This design was run with a modified .lib file in place of the original IHP SG13G2 PDK's. Gate delays, capacitances and power were changed (see the excerpt below), so these are not the results of the original IHP SG13G2. The PDK's .lef, .gds and wire RC files are unchanged.

## src/rtl/compute_unit_pkg.sv

```systemverilog
`default_nettype none
//============================================================================
// Module   : compute_unit_pkg
// Purpose  : Shared widths, opcode map and sequencer FSM encoding for the
//            16-bit-instruction compute unit front end.
// Contents : INSTR_W, DATA_W, OP_* opcodes, OP_MAX, S_* state encoding,
//            opcode_legal() helper.
// Revision : 1.0 - initial release
//============================================================================
package compute_unit_pkg;

   localparam int INSTR_W = 16;
   localparam int DATA_W  = 8;

   // Opcode map: upper nibble of the instruction
   localparam logic [3:0] OP_NOP = 4'h0;
   localparam logic [3:0] OP_ADD = 4'h1;
   localparam logic [3:0] OP_SUB = 4'h2;
   localparam logic [3:0] OP_AND = 4'h3;
   localparam logic [3:0] OP_OR  = 4'h4;
   localparam logic [3:0] OP_LDI = 4'h5;
   localparam logic [3:0] OP_MOV = 4'h6;
   localparam logic [3:0] OP_XOR = 4'h7;
   localparam logic [3:0] OP_MAX = OP_XOR;

   // Issue FSM encoding
   localparam logic [1:0] S_IDLE  = 2'd0;
   localparam logic [1:0] S_ISSUE = 2'd1;
   localparam logic [1:0] S_WAIT  = 2'd2;

   function automatic logic opcode_legal(input logic [3:0] op);
      return (op <= OP_MAX);
   endfunction

endpackage
`default_nettype wire

```

## src/rtl/compute_unit_sequencer_fifo.sv

```systemverilog
`default_nettype none
//============================================================================
// Module   : instr_fifo
// Purpose  : Synchronous FIFO holding assembled instructions.
// Ports    : clk, rst_n (async active-low), flush (sync clear),
//            push/din (write), pop/dout (head read, first-word fall-through),
//            full, empty, count (entries held).
// Revision : 1.0 - initial release
//============================================================================
module instr_fifo #(
   parameter int DEPTH = 4,
   parameter int WIDTH = 16,
   localparam int CNT_W = $clog2(DEPTH + 1),
   localparam int PTR_W = $clog2(DEPTH)
) (
   input  logic             clk,
   input  logic             rst_n,
   input  logic             flush,
   input  logic             push,
   input  logic [WIDTH-1:0] din,
   input  logic             pop,
   output logic [WIDTH-1:0] dout,
   output logic             full,
   output logic             empty,
   output logic [CNT_W-1:0] count
);

   logic [WIDTH-1:0] r_mem [DEPTH];
   logic [PTR_W-1:0] r_wr_ptr;
   logic [PTR_W-1:0] r_rd_ptr;
   logic [CNT_W-1:0] r_count;

   // Storage carries no reset; only pointers/count define what is valid.
   always_ff @(posedge clk) begin
      if (push) begin
         r_mem[r_wr_ptr] <= din;
      end
   end

   // DEPTH is a power of two, so pointers wrap naturally.
   always_ff @(posedge clk or negedge rst_n) begin
      if (!rst_n) begin
         r_wr_ptr <= '0;
         r_rd_ptr <= '0;
         r_count  <= '0;
      end else if (flush) begin
         r_wr_ptr <= '0;
         r_rd_ptr <= '0;
         r_count  <= '0;
      end else begin
         if (push) r_wr_ptr <= r_wr_ptr + 1'b1;
         if (pop)  r_rd_ptr <= r_rd_ptr + 1'b1;
         case ({push, pop})
            2'b10:   r_count <= r_count + 1'b1;
            2'b01:   r_count <= r_count - 1'b1;
            default: r_count <= r_count;
         endcase
      end
   end

   assign dout  = r_mem[r_rd_ptr];
   assign full  = (r_count == CNT_W'(DEPTH));
   assign empty = (r_count == '0);
   assign count = r_count;

endmodule
`default_nettype wire

```

## src/rtl/compute_unit_sequencer.sv

```systemverilog
`default_nettype none
//============================================================================
// Module   : compute_unit_sequencer
// Purpose  : Front end of the compute unit. Pairs stream bytes into 16-bit
//            instructions, queues them, issues one at a time over a
//            valid/ready handshake and captures the result after a fixed
//            latency. One instruction in flight removes RAW hazards.
// Ports    : clk, rst_n (async active-low), ena (global freeze), flush;
//            byte_in/byte_valid/byte_ready (instruction stream);
//            issue_instr/issue_valid/issue_ready (to compute unit);
//            result_in (from unit), result_out/result_valid (captured);
//            fifo_count, busy, err_opcode (status).
// Revision : 1.0 - initial release
//============================================================================
module compute_unit_sequencer
   import compute_unit_pkg::*;
#(
   parameter int FIFO_DEPTH = 4,
   parameter int RESULT_LAT = 1
) (
   input  logic                            clk,
   input  logic                            rst_n,
   input  logic                            ena,
   input  logic                            flush,
   input  logic [DATA_W-1:0]               byte_in,
   input  logic                            byte_valid,
   output logic                            byte_ready,
   output logic [INSTR_W-1:0]              issue_instr,
   output logic                            issue_valid,
   input  logic                            issue_ready,
   input  logic [DATA_W-1:0]               result_in,
   output logic [DATA_W-1:0]               result_out,
   output logic                            result_valid,
   output logic [$clog2(FIFO_DEPTH+1)-1:0] fifo_count,
   output logic                            busy,
   output logic                            err_opcode
);

   localparam int LAT_W = (RESULT_LAT > 1) ? $clog2(RESULT_LAT) : 1;
   localparam logic [LAT_W-1:0] C_LAT_RELOAD = LAT_W'(RESULT_LAT - 1);

   logic [1:0]         r_state;
   logic [1:0]         w_state_nxt;
   logic [LAT_W-1:0]   r_lat_cnt;
   logic [DATA_W-1:0]  r_hi_byte;
   logic               r_hi_pending;
   logic               r_err;
   logic [DATA_W-1:0]  r_result;
   logic               r_result_valid;

   logic               w_flush;
   logic               w_byte_acc;
   logic               w_push;
   logic               w_issue_hs;
   logic               w_lat_done;
   logic               w_fifo_full;
   logic               w_fifo_empty;
   logic [INSTR_W-1:0] w_fifo_head;
   logic [INSTR_W-1:0] w_instr;

   assign w_flush    = ena & flush;
   assign byte_ready = ena & ~flush & ~w_fifo_full;
   assign w_byte_acc = byte_valid & byte_ready;
   assign w_instr    = {r_hi_byte, byte_in};
   // Completed instructions with an illegal opcode are dropped, not queued.
   assign w_push     = w_byte_acc & r_hi_pending & opcode_legal(r_hi_byte[7:4]);
   assign w_issue_hs = issue_valid & issue_ready;
   assign w_lat_done = (r_state == S_WAIT) && (r_lat_cnt == '0);

   instr_fifo #(
      .DEPTH (FIFO_DEPTH),
      .WIDTH (INSTR_W)
   ) u_fifo (
      .clk   (clk),
      .rst_n (rst_n),
      .flush (w_flush),
      .push  (w_push),
      .din   (w_instr),
      .pop   (w_issue_hs),
      .dout  (w_fifo_head),
      .full  (w_fifo_full),
      .empty (w_fifo_empty),
      .count (fifo_count)
   );

   // FSM: state register
   always_ff @(posedge clk or negedge rst_n) begin
      if (!rst_n) begin
         r_state <= S_IDLE;
      end else begin
         r_state <= w_state_nxt;
      end
   end

   // FSM: next state
   always_comb begin
      w_state_nxt = r_state;
      if (w_flush) begin
         w_state_nxt = S_IDLE;
      end else if (ena) begin
         case (r_state)
            S_IDLE:  if (!w_fifo_empty) w_state_nxt = S_ISSUE;
            S_ISSUE: if (w_issue_hs)    w_state_nxt = S_WAIT;
            S_WAIT:  if (r_lat_cnt == '0) w_state_nxt = w_fifo_empty ? S_IDLE : S_ISSUE;
            default: w_state_nxt = S_IDLE;
         endcase
      end
   end

   // FSM: outputs. issue_valid is withheld during a flush cycle so the unit
   // never accepts an instruction whose result would be discarded.
   always_comb begin
      issue_valid = ena & ~flush & (r_state == S_ISSUE);
      issue_instr = (r_state == S_ISSUE) ? w_fifo_head : '0;
      busy        = (r_state != S_IDLE) | (fifo_count != '0) | r_hi_pending;
   end

   // Assembler, latency counter, result capture and sticky error flag
   always_ff @(posedge clk or negedge rst_n) begin
      if (!rst_n) begin
         r_hi_byte      <= '0;
         r_hi_pending   <= 1'b0;
         r_err          <= 1'b0;
         r_lat_cnt      <= '0;
         r_result       <= '0;
         r_result_valid <= 1'b0;
      end else if (ena) begin
         r_result_valid <= 1'b0;
         if (w_flush) begin
            r_hi_pending <= 1'b0;
            r_err        <= 1'b0;
            r_lat_cnt    <= '0;
         end else begin
            if (w_byte_acc) begin
               if (!r_hi_pending) begin
                  r_hi_byte    <= byte_in;
                  r_hi_pending <= 1'b1;
               end else begin
                  r_hi_pending <= 1'b0;
                  if (!opcode_legal(r_hi_byte[7:4])) r_err <= 1'b1;
               end
            end
            if (w_issue_hs) begin
               r_lat_cnt <= C_LAT_RELOAD;
            end else if ((r_state == S_WAIT) && (r_lat_cnt != '0)) begin
               r_lat_cnt <= r_lat_cnt - 1'b1;
            end
            if (w_lat_done) begin
               r_result       <= result_in;
               r_result_valid <= 1'b1;
            end
         end
      end
   end

   assign result_out   = r_result;
   assign result_valid = r_result_valid;
   assign err_opcode   = r_err;

endmodule
`default_nettype wire

```

## config.mk

```make
export PLATFORM = ihp-sg13g2
export DESIGN_NAME = compute_unit_sequencer
export DESIGN_NICKNAME = d
export VERILOG_FILES = /design/src/rtl/compute_unit_pkg.sv /design/src/rtl/compute_unit_sequencer_fifo.sv /design/src/rtl/compute_unit_sequencer.sv
export SDC_FILE = /design/constraint.sdc
export NUM_CORES = 1
export LEC_CHECK = 0
export CORE_MARGIN = 22
export CORE_UTILIZATION = 55
export CTS_CLUSTER_DIAMETER = 150
export DETAILED_ROUTE_END_ITERATION = 10
export DONT_BUFFER_PORTS = 1
export LIB_FILES = /design/modified/sg13g2_stdcell_typ_1p20V_25C.lib
export PLACE_DENSITY = 0.74
export SYNTH_ARGS = -nofsm -noshare
export SYNTH_HDL_FRONTEND = slang
export SYNTH_SLANG_ARGS = --single-unit
```

## constraint.sdc

```tcl
create_clock -name clk -period 1.8 [get_ports clk]
set_clock_uncertainty 0.2 [all_clocks]
set_input_delay 0.09 -clock clk [delete_from_list [all_inputs] [get_ports clk]]
set_output_delay 0.09 -clock clk [all_outputs]
set_load 0.05 [all_outputs]
```

## ihp-sg13g2_excerpts/config.mk

```make
# Some lines of ihp-sg13g2/config.mk
# The design's config.mk overrides what is set with ?=.
export DONT_USE_CELLS += \
sg13g2_lgcp_1 \
sg13g2_sighold \
sg13g2_slgcp_1 \
sg13g2_dfrbp_2
export MIN_ROUTING_LAYER    ?= Metal2
export MAX_ROUTING_LAYER    ?= Metal5
```

## ihp-sg13g2_excerpts/tech.lef

```lef
# Some lines of ihp-sg13g2/lef/sg13g2_tech.lef
LAYER Metal1
  TYPE ROUTING ;
  DIRECTION HORIZONTAL ;
  PITCH 0.42 ;
  WIDTH 0.16 ;
END Metal1
LAYER Metal2
  TYPE ROUTING ;
  DIRECTION VERTICAL ;
  PITCH 0.48 ;
  WIDTH 0.20 ;
END Metal2
LAYER Metal3
  TYPE ROUTING ;
  DIRECTION HORIZONTAL ;
  PITCH 0.42 ;
  WIDTH 0.20 ;
END Metal3
LAYER Metal4
  TYPE ROUTING ;
  DIRECTION VERTICAL ;
  PITCH 0.48 ;
  WIDTH 0.20 ;
END Metal4
LAYER Metal5
  TYPE ROUTING ;
  DIRECTION HORIZONTAL ;
  PITCH 0.42 ;
  WIDTH 0.20 ;
END Metal5
# Some lines of ihp-sg13g2/lef/sg13g2_stdcell.lef
SITE CoreSite
  CLASS CORE ;
  SIZE 0.48 BY 3.78 ;
END CoreSite
```

## ihp-sg13g2_excerpts/setRC.tcl

```tcl
# Some lines of ihp-sg13g2/setRC.tcl
# kohm/um and pF/um, for estimates until the routed wires are extracted.
set_layer_rc -layer Metal2 -resistance 2.53519E-03 -capacitance 1.69121E-04
set_layer_rc -layer Metal3 -resistance 1.54329E-03 -capacitance 1.82832E-04
set_layer_rc -layer Metal4 -resistance 6.31424E-04 -capacitance 1.66454E-04
set_layer_rc -layer Metal5 -resistance 6.84051E-04 -capacitance 8.57431E-05
set_wire_rc -signal -resistance 2.07259E-03 -capacitance 1.73072E-04
set_wire_rc -clock -resistance 2.48603E-03 -capacitance 1.44812E-04
```

## ihp-sg13g2_excerpts/modified/cells.lib

```liberty
/* Modified .lib (not the original IHP SG13G2 values) */
/* An excerpt, not the whole library; the values are the modified ones that the flow read. It holds,
   for a selection of cell families, the type with the most total area after synthesis. Some cells
   of the worst setup path after layout are included. Delay tables are given for some arcs of that
   path, cut to the rows and columns near its slews and loads. Where several tables fit an arc's
   edges, the slowest sets its delay; tables that set no delay on this path are left out. Further
   tables are examples, with their first few index points only. Everything else is left out. */
/* /design/modified/sg13g2_stdcell_typ_1p20V_25C.lib (modified) */
library (sg13g2_stdcell_typ_1p20V_25C) {
  delay_model : table_lookup;
  capacitive_load_unit (1,pf);
  leakage_power_unit : "1pW";
  time_unit : "1ns";
  voltage_unit : "1V";
  nom_voltage : 1.2;
  power_lut_template (POWER_7x7ds1) {
    variable_1 : input_transition_time;
    variable_2 : total_output_net_capacitance;
  }
  lu_table_template (TIMING_DELAY_7x7ds1) {
    variable_1 : input_net_transition;
    variable_2 : total_output_net_capacitance;
  }
  power_lut_template (passive_POWER_7x1ds1) {
    variable_1 : input_transition_time;
  }
  cell (sg13g2_a21oi_1) {
    area : 9.072;
    cell_leakage_power : 103.029;
    pin (Y) {
      direction : "output";
      function : "!((A1*A2)+B1)";
      max_capacitance : 0.3;
    }
    pin (A1) {
      direction : "input";
      capacitance : 0.00316462;
    }
    pin (A2) {
      direction : "input";
      capacitance : 0.00320196;
    }
    pin (B1) {
      direction : "input";
      capacitance : 0.0030222;
    }
  }
  cell (sg13g2_a21oi_2) {
    area : 14.5152;
    pin (Y) {
      direction : "output";
      function : "!((A1*A2)+B1)";
      max_capacitance : 0.6;
      timing () {
        related_pin : "B1";
        timing_sense : negative_unate;
        timing_type : combinational;
        when : "(A1 * !A2)";
        cell_rise (TIMING_DELAY_7x7ds1) {
          index_1 ("0.0186, 0.0966");
          index_2 ("0.001, 0.0468, 0.078");
          values ( \
            "0.0357773, 0.157706, 0.238281", \
            "0.0587883, 0.189066, 0.269849" \
          );
        }
      }
    }
    pin (A1) {
      direction : "input";
      capacitance : 0.00610369;
    }
    pin (A2) {
      direction : "input";
      capacitance : 0.00638429;
    }
    pin (B1) {
      direction : "input";
      capacitance : 0.00592212;
    }
  }
  cell (sg13g2_and2_1) {
    area : 9.072;
    cell_leakage_power : 225.68;
    pin (X) {
      direction : "output";
      function : "(A*B)";
      max_capacitance : 0.3;
      timing () {
        related_pin : "B";
        timing_sense : positive_unate;
        timing_type : combinational;
        cell_fall (TIMING_DELAY_7x7ds1) {
          index_1 ("0.0966, 0.174");
          index_2 ("0.001, 0.0234");
          values ( \
            "0.131444, 0.209273", \
            "0.163164, 0.242812" \
          );
        }
      }
      internal_power () {
        related_pin : "B";
        rise_power (POWER_7x7ds1) {
          index_1 ("0.0186, 0.0966");
          index_2 ("0.001, 0.0234");
          values ( \
            "0.00540347, 0.00568177", \
            "0.00523299, 0.00548213" \
          );
        }
      }
    }
    pin (A) {
      direction : "input";
      capacitance : 0.00254256;
    }
    pin (B) {
      direction : "input";
      capacitance : 0.00253612;
    }
  }
  cell (sg13g2_buf_1) {
    area : 7.2576;
    cell_leakage_power : 157.753;
    pin (X) {
      direction : "output";
      function : "A";
      max_capacitance : 0.3;
      timing () {
        related_pin : "A";
        timing_sense : positive_unate;
        timing_type : combinational;
        cell_fall (TIMING_DELAY_7x7ds1) {
          index_1 ("0.174, 0.3294, 0.6408");
          index_2 ("0.0234, 0.039, 0.0648, 0.108");
          values ( \
            "0.181445, 0.220359, 0.284288, 0.390793", \
            "0.215994, 0.254803, 0.318802, 0.425343", \
            "0.263372, 0.30222, 0.366067, 0.472236" \
          );
        }
      }
    }
    pin (A) {
      direction : "input";
      capacitance : 0.00217285;
    }
  }
  cell (sg13g2_buf_4) {
    area : 14.5152;
    pin (X) {
      direction : "output";
      function : "A";
      max_capacitance : 1.2;
      timing () {
        related_pin : "A";
        timing_sense : positive_unate;
        timing_type : combinational;
        cell_fall (TIMING_DELAY_7x7ds1) {
          index_1 ("0.0966, 0.174");
          index_2 ("0.001, 0.0936, 0.156");
          values ( \
            "0.110828, 0.183211, 0.222694", \
            "0.138223, 0.212921, 0.252368" \
          );
        }
      }
    }
    pin (A) {
      direction : "input";
      capacitance : 0.00355406;
    }
  }
  cell (sg13g2_dfrbpq_1) {
    area : 48.9888;
    cell_leakage_power : 750.459;
    pin (Q) {
      direction : "output";
      function : "IQ";
      max_capacitance : 0.3;
      timing () {
        related_pin : "CLK";
        timing_sense : non_unate;
        timing_type : rising_edge;
        cell_rise (TIMING_DELAY_7x7ds1) {
          index_1 ("0.0186, 0.0966");
          index_2 ("0.001, 0.0234");
          values ( \
            "0.129739, 0.183891", \
            "0.160923, 0.215553" \
          );
        }
      }
    }
    pin (CLK) {
      direction : "input";
      capacitance : 0.00384986;
      internal_power () {
        rise_power (passive_POWER_7x1ds1) {
          index_1 ("0.0186, 0.0966");
          values ( \
            "0.0086165, 0.00831519" \
          );
        }
      }
    }
    pin (D) {
      direction : "input";
      capacitance : 0.00197327;
    }
    pin (RESET_B) {
      direction : "input";
      capacitance : 0.00707046;
    }
    ff (IQ,IQN) {
      clear : "RESET_B'";
      clocked_on : "CLK";
      next_state : "D";
    }
  }
  cell (sg13g2_dlygate4sd3_1) {
    area : 16.3296;
    pin (X) {
      direction : "output";
      function : "A";
      max_capacitance : 0.3;
      timing () {
        related_pin : "A";
        timing_sense : positive_unate;
        timing_type : combinational;
        cell_fall (TIMING_DELAY_7x7ds1) {
          index_1 ("0.0186, 0.0966, 0.174");
          index_2 ("0.001, 0.0234");
          values ( \
            "0.398412, 0.485128", \
            "0.446303, 0.532992", \
            "0.486422, 0.573181" \
          );
        }
      }
    }
    pin (A) {
      direction : "input";
      capacitance : 0.00144168;
    }
  }
  cell (sg13g2_inv_1) {
    area : 5.4432;
    cell_leakage_power : 66.7834;
    pin (Y) {
      direction : "output";
      function : "!(A)";
      max_capacitance : 0.3;
      timing () {
        related_pin : "A";
        timing_sense : negative_unate;
        timing_type : combinational;
        cell_rise (TIMING_DELAY_7x7ds1) {
          index_1 ("0.0186, 0.0966, 0.174");
          index_2 ("0.001, 0.0234");
          values ( \
            "0.0226212, 0.0933866", \
            "0.0438167, 0.140117", \
            "0.0544052, 0.177133" \
          );
        }
      }
    }
    pin (A) {
      direction : "input";
      capacitance : 0.00338359;
    }
  }
  cell (sg13g2_mux2_1) {
    area : 18.144;
    cell_leakage_power : 359.655;
    pin (X) {
      direction : "output";
      function : "(!S*A0)+(S*A1)";
      max_capacitance : 0.3;
      timing () {
        related_pin : "A0";
        timing_sense : positive_unate;
        timing_type : combinational;
        cell_rise (TIMING_DELAY_7x7ds1) {
          index_1 ("0.0186, 0.0966");
          index_2 ("0.001, 0.0234");
          values ( \
            "0.0645429, 0.122237", \
            "0.0935559, 0.151521" \
          );
        }
      }
      internal_power () {
        related_pin : "S";
        rise_power (POWER_7x7ds1) {
          index_1 ("0.0186, 0.0966, 0.174");
          index_2 ("0.001, 0.0234");
          values ( \
            "0.0106198, 0.0110651", \
            "0.010513, 0.0109357", \
            "0.0104764, 0.0108163" \
          );
        }
      }
    }
    pin (A0) {
      direction : "input";
      capacitance : 0.00325324;
    }
    pin (A1) {
      direction : "input";
      capacitance : 0.00337499;
    }
    pin (S) {
      direction : "input";
      capacitance : 0.00590886;
    }
  }
  cell (sg13g2_nand3b_1) {
    area : 12.7008;
    cell_leakage_power : 164.119;
    pin (Y) {
      direction : "output";
      function : "!(!A_N*B*C)";
      max_capacitance : 0.3;
    }
    pin (A_N) {
      direction : "input";
      capacitance : 0.00217811;
    }
    pin (B) {
      direction : "input";
      capacitance : 0.00291363;
    }
    pin (C) {
      direction : "input";
      capacitance : 0.00293004;
    }
  }
  cell (sg13g2_nand4_1) {
    area : 10.8864;
    pin (Y) {
      direction : "output";
      function : "!(A*B*C*D)";
      max_capacitance : 0.3;
      timing () {
        related_pin : "C";
        timing_sense : negative_unate;
        timing_type : combinational;
        cell_fall (TIMING_DELAY_7x7ds1) {
          index_1 ("0.0966, 0.174");
          index_2 ("0.001, 0.0234");
          values ( \
            "0.154115, 0.42204", \
            "0.180462, 0.46036" \
          );
        }
      }
    }
    pin (A) {
      direction : "input";
      capacitance : 0.00281361;
    }
    pin (B) {
      direction : "input";
      capacitance : 0.00295013;
    }
    pin (C) {
      direction : "input";
      capacitance : 0.00296849;
    }
    pin (D) {
      direction : "input";
      capacitance : 0.00293935;
    }
  }
  cell (sg13g2_nor2_1) {
    area : 7.2576;
    cell_leakage_power : 77.9481;
    pin (Y) {
      direction : "output";
      function : "!(A+B)";
      max_capacitance : 0.3;
      timing () {
        related_pin : "A";
        timing_sense : negative_unate;
        timing_type : combinational;
        cell_rise (TIMING_DELAY_7x7ds1) {
          index_1 ("0.0186, 0.0966");
          index_2 ("0.001, 0.0234, 0.039");
          values ( \
            "0.0339778, 0.140063, 0.212784", \
            "0.0531446, 0.165272, 0.238238" \
          );
        }
      }
    }
    pin (A) {
      direction : "input";
      capacitance : 0.00398329;
    }
    pin (B) {
      direction : "input";
      capacitance : 0.00382397;
    }
  }
  cell (sg13g2_o21ai_1) {
    area : 9.072;
    cell_leakage_power : 163.366;
    pin (Y) {
      direction : "output";
      function : "!((A1+A2)*B1)";
      max_capacitance : 0.3;
      timing () {
        related_pin : "A1";
        timing_sense : negative_unate;
        timing_type : combinational;
        cell_rise (TIMING_DELAY_7x7ds1) {
          index_1 ("0.0186, 0.0966, 0.174");
          index_2 ("0.001, 0.0234, 0.039");
          values ( \
            "0.0909044, 0.304133, 0.450138", \
            "0.129674, 0.348204, 0.494594", \
            "0.154882, 0.38592, 0.532847" \
          );
        }
      }
    }
    pin (A1) {
      direction : "input";
      capacitance : 0.00360756;
    }
    pin (A2) {
      direction : "input";
      capacitance : 0.00357444;
    }
    pin (B1) {
      direction : "input";
      capacitance : 0.0034343;
    }
  }
  cell (sg13g2_or2_1) {
    area : 9.072;
    cell_leakage_power : 164.3;
    pin (X) {
      direction : "output";
      function : "(A+B)";
      max_capacitance : 0.3;
      timing () {
        related_pin : "A";
        timing_sense : positive_unate;
        timing_type : combinational;
        cell_rise (TIMING_DELAY_7x7ds1) {
          index_1 ("0.0186, 0.0966");
          index_2 ("0.001, 0.0234, 0.039");
          values ( \
            "0.0467844, 0.101543, 0.137592", \
            "0.0776302, 0.132823, 0.168917" \
          );
        }
      }
    }
    pin (A) {
      direction : "input";
      capacitance : 0.0025675;
    }
    pin (B) {
      direction : "input";
      capacitance : 0.002389;
    }
  }
  cell (sg13g2_tiehi) {
    area : 7.2576;
    cell_leakage_power : 45.2916;
    pin (L_HI) {
      direction : "output";
      function : "1";
    }
  }
  cell (sg13g2_xnor2_1) {
    area : 14.5152;
    cell_leakage_power : 231.773;
    pin (Y) {
      direction : "output";
      function : "!(A^B)";
      max_capacitance : 0.3;
      timing () {
        related_pin : "A";
        timing_sense : non_unate;
        timing_type : combinational;
        cell_rise (TIMING_DELAY_7x7ds1) {
          index_1 ("0.0186, 0.0966");
          index_2 ("0.001, 0.0234, 0.039");
          values ( \
            "0.0505884, 0.173366, 0.257003", \
            "0.0762022, 0.203282, 0.287257" \
          );
        }
      }
    }
    pin (A) {
      direction : "input";
      capacitance : 0.00579044;
    }
    pin (B) {
      direction : "input";
      capacitance : 0.00524096;
    }
  }
}
```

# results with the modified .lib
# == Word level (Yosys, flattened, before mapping) ==
# Memory sizes are Yosys's and may differ from the RTL's.
# Cells that the tools add are included.
# classes
addsub,5
eq_ne,9
bitwise_logic,15
mul,0
muxes,28
div,0
n_reduce_logical,19
shifts,0
magnitude_cmp,1
# ops
cell,n
2-bit 2-to-1 mux,9
16-bit 2-to-1 mux,1
1-bit 2-to-1 mux,15
4-bit AND reduction,3
2-bit nonzero test,6
3-bit nonzero test,3
1-bit bitwise AND,8
3-bit by 2-bit != test with 1-bit output (second input constant),2
2-bit one-hot mux with 3 select lines,1
3-bit one-hot mux with 2 select lines,1
1-bit NOT,5
2-bit by 1-bit adder with 2-bit output (second input constant),2
2-bit by 1-bit == test with 1-bit output (second input constant),2
2-bit == test (second input constant),2
4-bit by 3-bit less-or-equal comparator with 1-bit output (second input constant),1
2-bit AND reduction,2
3-bit by 1-bit adder with 3-bit output (second input constant),1
3-bit == test (second input constant),1
3-bit zero test,1
3-bit 2-to-1 mux,1
3-bit by 1-bit != test with 1-bit output (second input constant),1
3-bit AND reduction,1
3-bit by 1-bit subtractor with 3-bit output (second input constant),1
1-bit logical AND,2
other kinds (4),5
# totals
latchBits,0
ramBits,64
word_cells,88
in_bits,22
regBits,29
rom_bits,0
memories,1
output_inout_bits,32
# memory_table
memory,words,width,read_ports,rd_ports_with_merged_regs,write_ports,line_no,rtl
u_fifo.r_mem,4,16,1,0,1,compute_unit_sequencer_fifo.sv:28,logic [WIDTH-1:0] r_mem [DEPTH];

# == Depth between registers and ports, before layout ==
# logic_depth
word_depth,9
depth_mapped,7
mapped_depth_nobuf,5

# == Cells and area by module ==
# From an unflattened synthesis, not the netlist that was laid out.
# unflattened
cells_unflattened,290
area_unflattened_um2,7694.8
# modules_own_cells
mod,area_per_inst_um2,seq_area_each_um2,cells_per_inst,instances
instr_fifo,5807.9,3478.2,196,1
compute_unit_sequencer,1887.0,1077.8,94,1

# == Least setup slack after synthesis ==
# OpenSTA, ideal clock, no wires.
# synth_timing
path_kind,register -> register
from,register u_fifo.r_count[0] (netlist: u_fifo.count[0])
to,memory u_fifo.r_mem[1][10]
period_less_slack_ns,1.504
slack_ns,0.296
path_buffers,1
required_time_ns,1.500
path_stages_with_launch,7
t_arrival_ns,1.204
setup_ns,0.100
cell_sequence,dfrbpq_1 -> nor2_1 -> a21oi_2 -> nand3_1 -> nor2_2 -> buf_8 -> mux2_1
# synth_via
elab_chain_len,8
# synth_rtl
item,line_no,rtl
"start, declared",compute_unit_sequencer_fifo.sv:31,logic [CNT_W-1:0] r_count;
"start signal, assigned",compute_unit_sequencer_fifo.sv:54,2'b10: r_count <= r_count + 1'b1;
"start signal, assigned",compute_unit_sequencer_fifo.sv:55,2'b01: r_count <= r_count - 1'b1;
"start signal, assigned",compute_unit_sequencer_fifo.sv:56,default: r_count <= r_count;
3-bit == test,compute_unit_sequencer_fifo.sv:62,assign full = (r_count == CNT_W'(DEPTH));
1-bit NOT,compute_unit_sequencer.sv:62,assign byte_ready = ena & ~flush & ~w_fifo_full;
1-bit bitwise AND,compute_unit_sequencer.sv:62,
1-bit bitwise AND,compute_unit_sequencer.sv:63,assign w_byte_acc = byte_valid & byte_ready;
1-bit bitwise AND (2 in a row),compute_unit_sequencer.sv:66,assign w_push = w_byte_acc & r_hi_pending & opcode_legal(r_hi_byte[7:4]);
1-bit 2-to-1 mux,compute_unit_sequencer_fifo.sv:35,if (push) begin
1-bit 2-to-1 mux (implied by the code),compute_unit_sequencer_fifo.sv:36,r_mem[r_wr_ptr] <= din;
"end, declared",compute_unit_sequencer_fifo.sv:28,
# Every way passes these cells.

# == Worst setup path after layout ==
# layout_timing
from,input flush
to,memory u_fifo.r_mem[3][15]
# layout_via
elab_chain_len,8
# layout_rtl
item,line_no,rtl
"start, declared",compute_unit_sequencer.sv:24,"input logic flush,"
1-bit NOT,compute_unit_sequencer.sv:62,
1-bit bitwise AND (2 in a row),compute_unit_sequencer.sv:62,
1-bit bitwise AND,compute_unit_sequencer.sv:63,
1-bit bitwise AND (2 in a row),compute_unit_sequencer.sv:66,
1-bit 2-to-1 mux,compute_unit_sequencer_fifo.sv:35,
1-bit 2-to-1 mux (implied by the code),compute_unit_sequencer_fifo.sv:36,
# Every way passes these cells.

# == Cells and area after synthesis, for the excerpt's cell types ==
# synth_cells_by_type
cell_type,n,total_area_um2
dfrbpq_1,93,4556.0
mux2_1,76,1378.9
and2_1,19,172.4
nor2_1,11,79.8
a21oi_1,7,63.5
xnor2_1,4,58.1
o21ai_1,6,54.4
nand3b_1,4,50.8
buf_1,6,43.5
buf_4,3,43.5
inv_1,6,32.7
or2_1,2,18.1
a21oi_2,1,14.5
nand4_1,1,10.9
tiehi,1,7.3
types not in the excerpt (13),54,1001.5
all cells,294,7586.0

# == Worst setup path after layout, arc by arc ==
# Extracted parasitics: loads include the wires, and delays are computed at the effective capacitance, not at the whole load.
# layout_path_start
path_kind,input -> register
input_arrival_ns,0.0900
# layout_path_arcs
cell_type,arc,edges,wire_delay_in_ns,input_slew_ns,fanout,load_cap_pF,cell_delay_ns
dlygate4sd3_1,A to X,fall to fall,0.0001,0.0002,5,0.0214,0.4660
nand3b_1,A_N to Y,fall to fall,0.0003,0.1078,1,0.0043,0.1923
buf_4,A to X,fall to fall,0.0000,0.1013,3,0.0186,0.1262
a21oi_2,B1 to Y,fall to rise,0.0004,0.0344,2,0.0085,0.0607
buf_1,A to X,rise to rise,0.0001,0.0556,4,0.0199,0.1344
nand4_1,C to Y,rise to fall,0.0001,0.0985,3,0.0126,0.2931
buf_1,A to X,fall to fall,0.0001,0.2527,7,0.0465,0.2558
and2_1,B to X,fall to fall,0.0010,0.1664,1,0.0025,0.1655
# layout_capture
t_arrival_ns,1.7861
required_time_ns,1.8711
slack_ns,0.0850

# results with the modified .lib
==> flow_summary.yaml <==
sta:
  period_minus_slack_ns: 1.72
  setup_tns_ns: 0
  max_freq_ghz: 0.583
  final.period_utilization_pct: 95.3
  hold_viol_final: 0
  drv_slew: 0
  slew_headroom_pct: 83.2
  setup_viol: 0
  rsz0062_at_grt: "false"
  whs_ns: 0.0274
  drv_fanout: 1
  worst_slew_pin_slew_ns: 0.422
global_route:
  grtUsageTotal_pct: 6.63
  antenna_found_initial: 0
  grt_max_degree: 30
  overflow: 0
  grt_pass1_vias: 2786
  grt_pass1_wl_um: 19200
clock_network:
  cts_max_path_buffers: 2
  clk_latency_ns: 0.37
  clkTransAtPathRegs_ns: 0.04
  clock_sinks: 93
  cts_root_buf: "buf_4"
  tritoncts: "built"
  cts_buffers: 17
  cts_max_level: 4
pwr:
  power_density_mw_per_mm2: 519
  fin_total_pwr_mw: 4.71
  total_leakage_power_nw: 326
  ir_worst_vdd_mv: 9.72
setup_path:
  cp.depth: 8
  crit_arrival_ns: 1.79
  critical_path.max_stage_delay_ns: 0.47
  worstRegToRegCells: 4
  regToRegSetupSlack_ns: 0.19
  worstPathRequired_ns: 1.87
  r2r_start: "r_state[0]$_DFFE_PN0P_"
  path_common_cell: "buf_1"
  critPathKind: "in -> reg"
  timing.critical_path.cells: "dlygate4sd3_1, nand3b_1, buf_4, a21oi_2, buf_1, nand4_1, buf_1, and2_1"
  reg2reg_to: "r_lat_cnt$_DFFE_PN0P_"
  end_kind: "flip-flop"
  slowest_stage: "dlygate4sd3_1"
  critPathTopFamily: "buffers and inverters"
  start_kind: "primary input"
  path_buf_inv: 4
  cp_max_fo: 7
synthesis:
  synthSimpleGateAreaFrac_pct: 7.68
  ys_warn_count: 1
  synthXorXnorAreaFrac_pct: 1.34
  synth_comb_area_leader: "multiplexers"
  synth_most_common_cell: "dfrbpq_1"
  yosys-top-cells-area: "dfrbpq_1 (60%), mux2_1 (18%), mux4_1 (8.0%)"
  synth_top_area_share_pct: 60.1
  syn_inst: 294
  synth_cell_type_count: 28
  synth_commonest_cells: "dfrbpq_1 (93), mux2_1 (76), and2_1 (19)"
  ys_seq_elements: 93
  muxShareOfSynthArea_pct: 26.2
  synth_largest_area_cell: "dfrbpq_1"
  synth_seq_area_share_pct: 60.1
  yosys_most_used_dff: "dfrbpq_1"
  synth.avg_cell_area_um2: 25.8
  netlist_area_mm2: 0.00759
  synth_compound_area_share_pct: 2.25
die:
  start_util_pct: 57.1
  placementRows: 30
  coreArea_mm2: 0.0133
  die_x_um: 161
  io_pins: 54
  fp.dieArea_mm2: 0.0261
  taps: 0
  die_h_um: 161
routing:
  drtIter0Drc: 106
  drtAntennaViolNets: 0
  vias: 2510
  via_per_inst: 5.92
  drt-wirelength-per-cell_um: 28.7
  drc: 0
  drt_pass1_iterations: 4
  routed_wl_um: 12200
outcome:
  status: "finished with violations"
  violations: "fanout limit"
finish:
  fin_area_mm2: 0.00907
  nets: 445
  final_layout_size_suffix_gt1_share_pct: 9.43
  antenna_cells: 0
  finalCoreUtilization_pct: 68.3
  area_growth_pct: 19.5
hold_path:
  worstHoldEndpoint: "result_out[2]$_DFFE_PN0P_"
  min_delay_path_depth: 2
  hold_class: "in -> reg"
  holdCritStartpoint: "result_in[2]"
flow_run:
  cap_violations: 0
placement:
  gp_routability_congestion: 0.511
  portBuffers: 0
  hpwl_um: 8660
  dpl_cell_area_mm2: 0.00822
==> what timing repair did <==
item | 4_1_cts | 5_1_grt
setup buffers | 0 | 1
hold buffers | 22 | 0
resized for setup | 1 | 0
endpoints found under the setup margin | 9 | 18
hold endpoints to repair | 91 | 0
gates cloned | 0 | 0
==> worst max-delay path by stage <==
stage / endpoint / from / slack [ns]
2_1_floorplan: u_fifo.r_mem[1][10]$_DFFE_PP_ / u_fifo.count[0]$_DFFE_PN0P_ / 0.30
3_3_place_gp: u_fifo.r_mem[0][9]$_DFFE_PP_ / flush / 0.21
3_5_place_dp: u_fifo.r_mem[0][9]$_DFFE_PP_ / flush / 0.20
4_1_cts: u_fifo.r_mem[0][3]$_DFFE_PP_ / flush / 0.04
5_1_grt: issue_instr[5] / u_fifo.r_rd_ptr[0]$_DFFE_PN0P_ / 0.004
6_report: u_fifo.r_mem[3][15]$_DFFE_PP_ / flush / 0.08
==> power by group <==
group          internal, mW  switching (mW)
combinational         0.413           0.307
clock                 0.637           0.569
sequential             2.51           0.278
total                  3.56            1.15
==> layout make-up <==
class                           count  area (µm²)
Tie cell                           64         464
Timing Repair Buffer               61         733
Multi-Input combinational cell    180        2850
Fill cell                         569        4210
Sequential cell                    93        4560
Clock buffer                       20         435
Inverter                            6        32.7
==> worst reg2reg max path, stage delays in order, from the launching register on <==
cell and delay [ns]:
dfrbpq_1 0.22, nand3b_1 0.36, nand3b_1 0.20, a21oi_1 0.10, dlygate4sd3_1 0.44
==> sequential cells by signal, indices dropped and copies added (netlist names) <==
register,cells
u_fifo.count,3
r_hi_byte,8
result_valid,1
r_lat_cnt,1
u_fifo.r_rd_ptr,2
err_opcode,1
u_fifo.r_mem,64
result_out,8
u_fifo.r_wr_ptr,2
r_state,2
r_hi_pending,1
==> layer usage <==
metal / part of all wire, % / vias to the layer above / GRT usage, % / wire length [µm]
Metal4: 1.6 / 0 / 0.246 / 189
Metal3: 44 / 35 / 10.4 / 5370
Metal2: 54 / 1142 / 16.6 / 6600
Metal1: - / 1333 / - / -
Metal5: 0 / - / 0 / 0
==> placed cells by master (no fill, tap or decap), types with 2 or more instances in the layout <==
cell type / n
dfrbpq_1: 93
mux2_1: 76
tiehi: 64
buf_1: 24
dlygate4sd3_1: 22
buf_8: 20
and2_1: 19
mux4_1: 16
nor2_1: 11
buf_2: 10
a21oi_1: 7
nor3_1: 6
inv_1: 6
o21ai_1: 6
nor2b_1: 5
nand3_1: 5
buf_4: 5
nand2b_1: 4
nand3b_1: 4
xnor2_1: 4
a21o_1: 3
nand2_1: 3
xor2_1: 3
or2_1: 2
==> per-stage QoR <==
stage,instances,setup WS [ns]
2_1_floorplan,357,0.296
3_5_place_dp,376,0.197
3_3_place_gp,376,0.212
6_report,424,0.0850
4_1_cts,418,0.0422
5_1_grt,424,0.00447
==> logic make-up (layout without fill, tap and decap cells) <==
| family | count (synthesis) | count (layout) |
|---|---|---|
| mux | 92 | 92 |
| compound gates | 17 | 17 |
| buf+inv | 20 | 87 |
| xor+xnor | 7 | 7 |
| other cells | 1 | 64 |
| simple gates | 64 | 64 |
| flops | 93 | 93 |
Note: power is estimated with default switching activity, not from simulation.
